File: config.mk
export PLATFORM = asap7
export DESIGN_NAME = press_event_decoder
export DESIGN_NICKNAME = d
export VERILOG_FILES = /design/src/rtl/press_event_decoder_pkg.sv /design/src/rtl/press_event_decoder.sv
export SDC_FILE = /design/constraint.sdc
export NUM_CORES = 1
export LEC_CHECK = 0
export BUFFER_PORTS_ARGS = -buffer_cell BUFx2_ASAP7_75t_R
export CORE_AREA = 2.5 2.5 8.2 13.9
export CORNER = BC
export CTS_CLUSTER_DIAMETER = 25
export CTS_CLUSTER_SIZE = 14
export DETAILED_ROUTE_END_ITERATION = 8
export DIE_AREA = 0 0 10.7 16.4
export HOLD_SLACK_MARGIN = 15.0
export PLACE_DENSITY = 0.7
export SYNTH_ARGS = -nofsm -noshare
export SYNTH_HDL_FRONTEND = slang
export SYNTH_SLANG_ARGS = --single-unit
File: constraint.sdc
# times in ps, capacitances in fF
create_clock -name clk -period 348 [get_ports clk]
set_input_delay 52.2 -clock clk [delete_from_list [all_inputs] [get_ports clk]]
set_output_delay 52.2 -clock clk [all_outputs]
set_load 5 [all_outputs]
File: src/rtl/press_event_decoder_pkg.sv
// Shared state encoding and default timing constants for the press event decoder.
package press_event_decoder_pkg;

  localparam logic [1:0] ST_IDLE    = 2'd0;
  localparam logic [1:0] ST_ARMED   = 2'd1;
  localparam logic [1:0] ST_LOCKOUT = 2'd2;

  // Defaults assume a 100 MHz clock.
  localparam int unsigned WINDOW_250MS  = 32'd25000000;
  localparam int unsigned LOCKOUT_100MS = 32'd10000000;

endpackage

File: src/rtl/press_event_decoder.sv
// Classifies debounced press pulses into single and double presses, with a
// lockout after each double press to swallow stray re-triggers.
module press_event_decoder
  import press_event_decoder_pkg::*;
#(
  parameter int unsigned WINDOW  = WINDOW_250MS,
  parameter int unsigned LOCKOUT = LOCKOUT_100MS,
  parameter int unsigned CNT_W   = 32
) (
  input  logic clk,
  input  logic rst,
  input  logic press,
  output logic single_press,
  output logic double_press,
  output logic busy
);

  localparam logic [CNT_W-1:0] WIN_LAST  = CNT_W'(WINDOW - 1);
  localparam logic [CNT_W-1:0] LOCK_LAST = CNT_W'(LOCKOUT - 1);
  localparam logic [CNT_W-1:0] CNT_ONE   = CNT_W'(1);

  logic [1:0]       state;
  logic [CNT_W-1:0] cnt;

  assign busy = (state != ST_IDLE);

  // One counter serves both timed states; it is cleared on every state entry.
  always_ff @(posedge clk or posedge rst) begin
    if (rst) begin
      state        <= ST_IDLE;
      cnt          <= '0;
      single_press <= 1'b0;
      double_press <= 1'b0;
    end else begin
      single_press <= 1'b0;
      double_press <= 1'b0;
      case (state)
        ST_IDLE: begin
          if (press) begin
            state <= ST_ARMED;
            cnt   <= '0;
          end
        end
        ST_ARMED: begin
          // A press on the timeout cycle still counts as the second press.
          if (press) begin
            double_press <= 1'b1;
            state        <= ST_LOCKOUT;
            cnt          <= '0;
          end else if (cnt == WIN_LAST) begin
            single_press <= 1'b1;
            state        <= ST_IDLE;
            cnt          <= '0;
          end else begin
            cnt <= cnt + CNT_ONE;
          end
        end
        ST_LOCKOUT: begin
          if (cnt == LOCK_LAST) begin
            state <= ST_IDLE;
            cnt   <= '0;
          end else begin
            cnt <= cnt + CNT_ONE;
          end
        end
        default: begin
          state <= ST_IDLE;
          cnt   <= '0;
        end
      endcase
    end
  end

endmodule

# Word level (Yosys, flattened, before mapping)
# Index checks and enable logic that the tools add are counted.
# totals
latchBits	0
output_inout_bits	3
ff_bits	36
ram_bits	0
memories	0
input_bits	3
wordCells	30
mem_bits_ro	0
# classes
multipliers	0
n_mux	15
order_cmp	0
n_shift	0
addsub	1
bitwise_logic	0
div_mod_pow	0
reduce_logical	3
eq_ne	7
# op_table
cell	count
$mux 32	4
$pmux 32 s3	1
$add 32x1->32 const B	1
$eq 32x24->1 const B	1
$eq 32x25->1 const B	1
$mux 2	4
$pmux 2 s3	1
$mux 1	5
$ne 2x2->1 const B	2
$ne 3x3->1 const B	1
$reduce_and 3->1	1
$eq 2x1->1 const B	1
$eq 2x2->1 const B	1
$logic_not 2->1	1
$reduce_bool 2->1	1

# Depth between registers and ports, before layout
# logic_depth
depth_word	4
depth_mapped	8
depth_no_buf	6

# Worst setup path after synthesis
# OpenSTA, ideal clock, no wires.
# synth_timing
path_type	register -> register
start	register cnt[0]
end	register cnt[21]
path_stages_with_launch	8
t_arrival_ps	236.6
period_less_slack_ps	251.2
path_slack_ps	96.8
t_required_ps	333.4
path_buffers	1
setup_ps	14.6
path_cell_list	DFFASRHQNx1 -> OR4x1 -> AO211x2 -> OR5x1 -> BUFx2 -> OR4x1 -> XOR2x2 -> AND2x2
# synth_via
elab_chain_cells	4
word_cells_on_any_way	7
classes_between	add/sub: 1; eq/ne: 2; mux: 4
# synth_lines
element	line	text
start, declared	press_event_decoder.sv:23	logic [CNT_W-1:0] cnt;
start signal, assigned	press_event_decoder.sv:55	cnt <= cnt + CNT_ONE;
start signal, assigned	press_event_decoder.sv:63	cnt <= cnt + CNT_ONE;
$add 32x1->32 or $eq 32x25->1 (tied branches)	press_event_decoder.sv:55, press_event_decoder.sv:63, press_event_decoder.sv:50	
$mux 32	press_event_decoder.sv:50	end else if (cnt == WIN_LAST) begin
$mux 32	press_event_decoder.sv:46	if (press) begin
$pmux 32 s3 (*)	press_event_decoder.sv:37	case (state)
# Mark *: on every way between the ends. The rest lies on a longest branch, timed or not.
# A chain may end at the register's enable or synchronous reset.

# Final worst setup path
# layout_timing
start	register cnt[14]
end	register cnt[18]
# Same word-level chain as after synthesis.

==> results.txt <==
outcome: complete, no violations
placed cells: 292
CTS Buf Count: 5
final hold viol count: 0
Reg clk slew, reported paths: 15 ps
Vias/cell: 5.612
Die Wd: 10.70 um
clock buffer depth: 2
Layout Cells excl Fill: 299
Setup CP Type: reg -> reg
Setup crit start: cnt[14]$_DFFE_PP0P_
GPL Wtd Cong: 0.4565
Worst Path Max Fanout: 32
Post-DRT Antenna Nets: 0
# rows: 41
R2R setup slack: 52 ps
Setup WS pre-CTS: 64.64 ps
DR top layer: M5
Slew Limit Headroom: 32.37%
full die area: 175.5 um2
CTS root buffer: BUFx4
pwr dens: 9981 mW/mm2
worst-margin pin slew: 216.4 ps
fin nets: 220
Core Box Area: 62.17 um2
Post-DP HPWL: 347 um
first-pass GRT wire length: 782 um
Yosys cell types: 23
CP arrival: 331 ps
Final Util: 51.17%
layout cell share with drive strength beyond 1: 22.12%
maximum operating frequency: 3382 MHz
max-slew violation count: 0
H-Tree Depth: 2
GRT Total Usage: 3.456%
final worst slack: 52.35 ps
layout overhead on the synthesized area: 16.75%
CP endpoint: cnt[18]$_DFFE_PP0P_
Resize count post-CTS: 0
drt drc: 0
Netlist Area Pre-Place: 27.25 um2
Initial DRT Pass Iterations: 2
CP required: 384 ps
part of the power in combinational logic: 28.9%
number of port buffers: 5
worst hold path class: in -> reg
Final min period: 295.7 ps
P_leak: 13.21 nW
leading cell types in the layout, fill and taps excluded: 36 x DFFASRHQNx1, 36 x TIEHIx1, 20 x AND3x1, 15 x OR4x1
register share of total power: 37.1%
Tot Pwr: 317.5 uW
#FFs+latches synth: 36
final setup TNS: 0 ps
worst min-delay path startpoint: press
CTS tree: built
reg2reg start: cnt[14]$_DFFE_PP0P_
Final Instance Area: 31.81 um2
wire per inst: 1.545 um
Max Clock Skew: 2.380 ps
Final setup viols: 0
Skew-Pair Late Insertion Delay: 41 ps
Clock Power Share: 34.0%
Max-Cap Viols: 0
Syn Inst Count: 176
Initial Util: 43.83%
Antenna diodes: 0
r2r worst-path depth: 6
initial drt markers: 25
syn avg cell area: 0.1548 um2
clk sinks: 36
vias in the first global route: 1,689
via count: 1,678
postcts setup bufs: 0
largest net degree at the start of global routing: 37
Int Power: 198.9 uW
CP startpoint kind: register
worst vdd ir: 7.725 mV
register area share after synthesis: 50.08%
RSZ-0062 raised after global routing: no
M2 WL: 151 um
placed cell areas: 30.95 um2
io pins: 6
DRT Wirelength: 462 um
M4 WL: 12 um
cts hold-fix bufs: 0
WHS: 26.28 ps
reg-to-reg endpoint: cnt[18]$_DFFE_PP0P_
Sw Share: 37.35%
switching pwr: 118.6 uW
Fill cells: 350
Ys Warns: 1
Die Span Y: 16.40 um
Worst setup EP type: register
period utilization: 84.96%
GRT overflow: 0
WL M3: 280 um
[layout make-up]
| cell class | instances | area [um2] | share of cell area (%) |
|---|---|---|---|
| clock buffers | 7 | 0.8602 | 2.704 |
| inverters | 13 | 0.5686 | 1.787 |
| multi-input cells | 120 | 12.41 | 39.00 |
| flip-flops and latches | 36 | 13.65 | 42.90 |
| well taps | 82 | 2.391 | 7.516 |
| tie cells | 36 | 1.575 | 4.950 |
| repair buffers | 5 | 0.3645 | 1.146 |
[worst min path at each step]
stage	endpoint	slack, ps	depth (start not counted)
2_1_floorplan	double_press$_DFF_PP0_	46	1
3_3_place_gp	cnt[5]$_DFFE_PP0P_	49	2
3_5_place_dp	cnt[5]$_DFFE_PP0P_	49	2
4_1_cts	double_press$_DFF_PP0_	25	2
5_1_grt	double_press$_DFF_PP0_	25	2
6_report	double_press$_DFF_PP0_	26	2
[flip-flops by register name, summed over array words and instances (netlist names)]
register,count
cnt,32
double_press,1
single_press,1
state,2
[power by group through the flow]
stage,sequential (mW),clock (mW),combinational [mW]
2_1_floorplan,0.119,0,0.0918
3_5_place_dp,0.120,0,0.0925
4_1_cts,0.118,0.110,0.0924
3_3_place_gp,0.120,0,0.0919
6_report,0.118,0.108,0.0919
5_1_grt,0.118,0.115,0.0971
[Yosys cell counts]
cell         count  share of area, %
DFFASRHQNx1     36                50
AND3x1          20               6.4
OR4x1           15               5.6
INVx1           13               2.1
NAND2x1         13               4.2
OAI21x1         13               5.6
OR3x1           13               4.2
AND2x2          12               3.9
XOR2x2           8               4.7
OA211x2          6               2.6
OR2x2            6               1.9
AND4x1           4               1.5
BUFx2            4               1.1
AO21x1           2              0.64
BUFx6f           2               1.1
OR5x1            2              0.86
AO211x2          1              0.86
NOR2x1           1              0.32
NOR3x1           1              0.59
OA31x2           1              0.80
OR3x2            1              0.37
TIEHIx1          1              0.16
XNOR2x2          1              0.59
[worst max-delay path, stage by stage (launching register included)]
cell and delay [ps]:
DFFASRHQNx1 59, OR4x1 34, OR3x1 29, OR4x1 35
OA31x2 21, OR3x2 50, OA211x2 50
[cells by family after synthesis]
family	after synthesis	share of synthesized area, %
compound gates	23	10.43
xor+xnor	9	5.297
buf+inv	19	4.227
flops	36	50.08
other cells	1	0.1605
simple gates	88	29.80
[layer usage]
| layer | global-route usage (%) | up-vias |
|---|---|---|
| M5 | 1.826 | 0 |
| M1 | - | 662 |
| M6 | 0 | 0 |
| M2 | 5.924 | 964 |
| M4 | 0.5588 | 6 |
| M7 | 0 | - |
| M3 | 8.196 | 46 |
No activity file was read; power rests on OpenSTA's default activity.
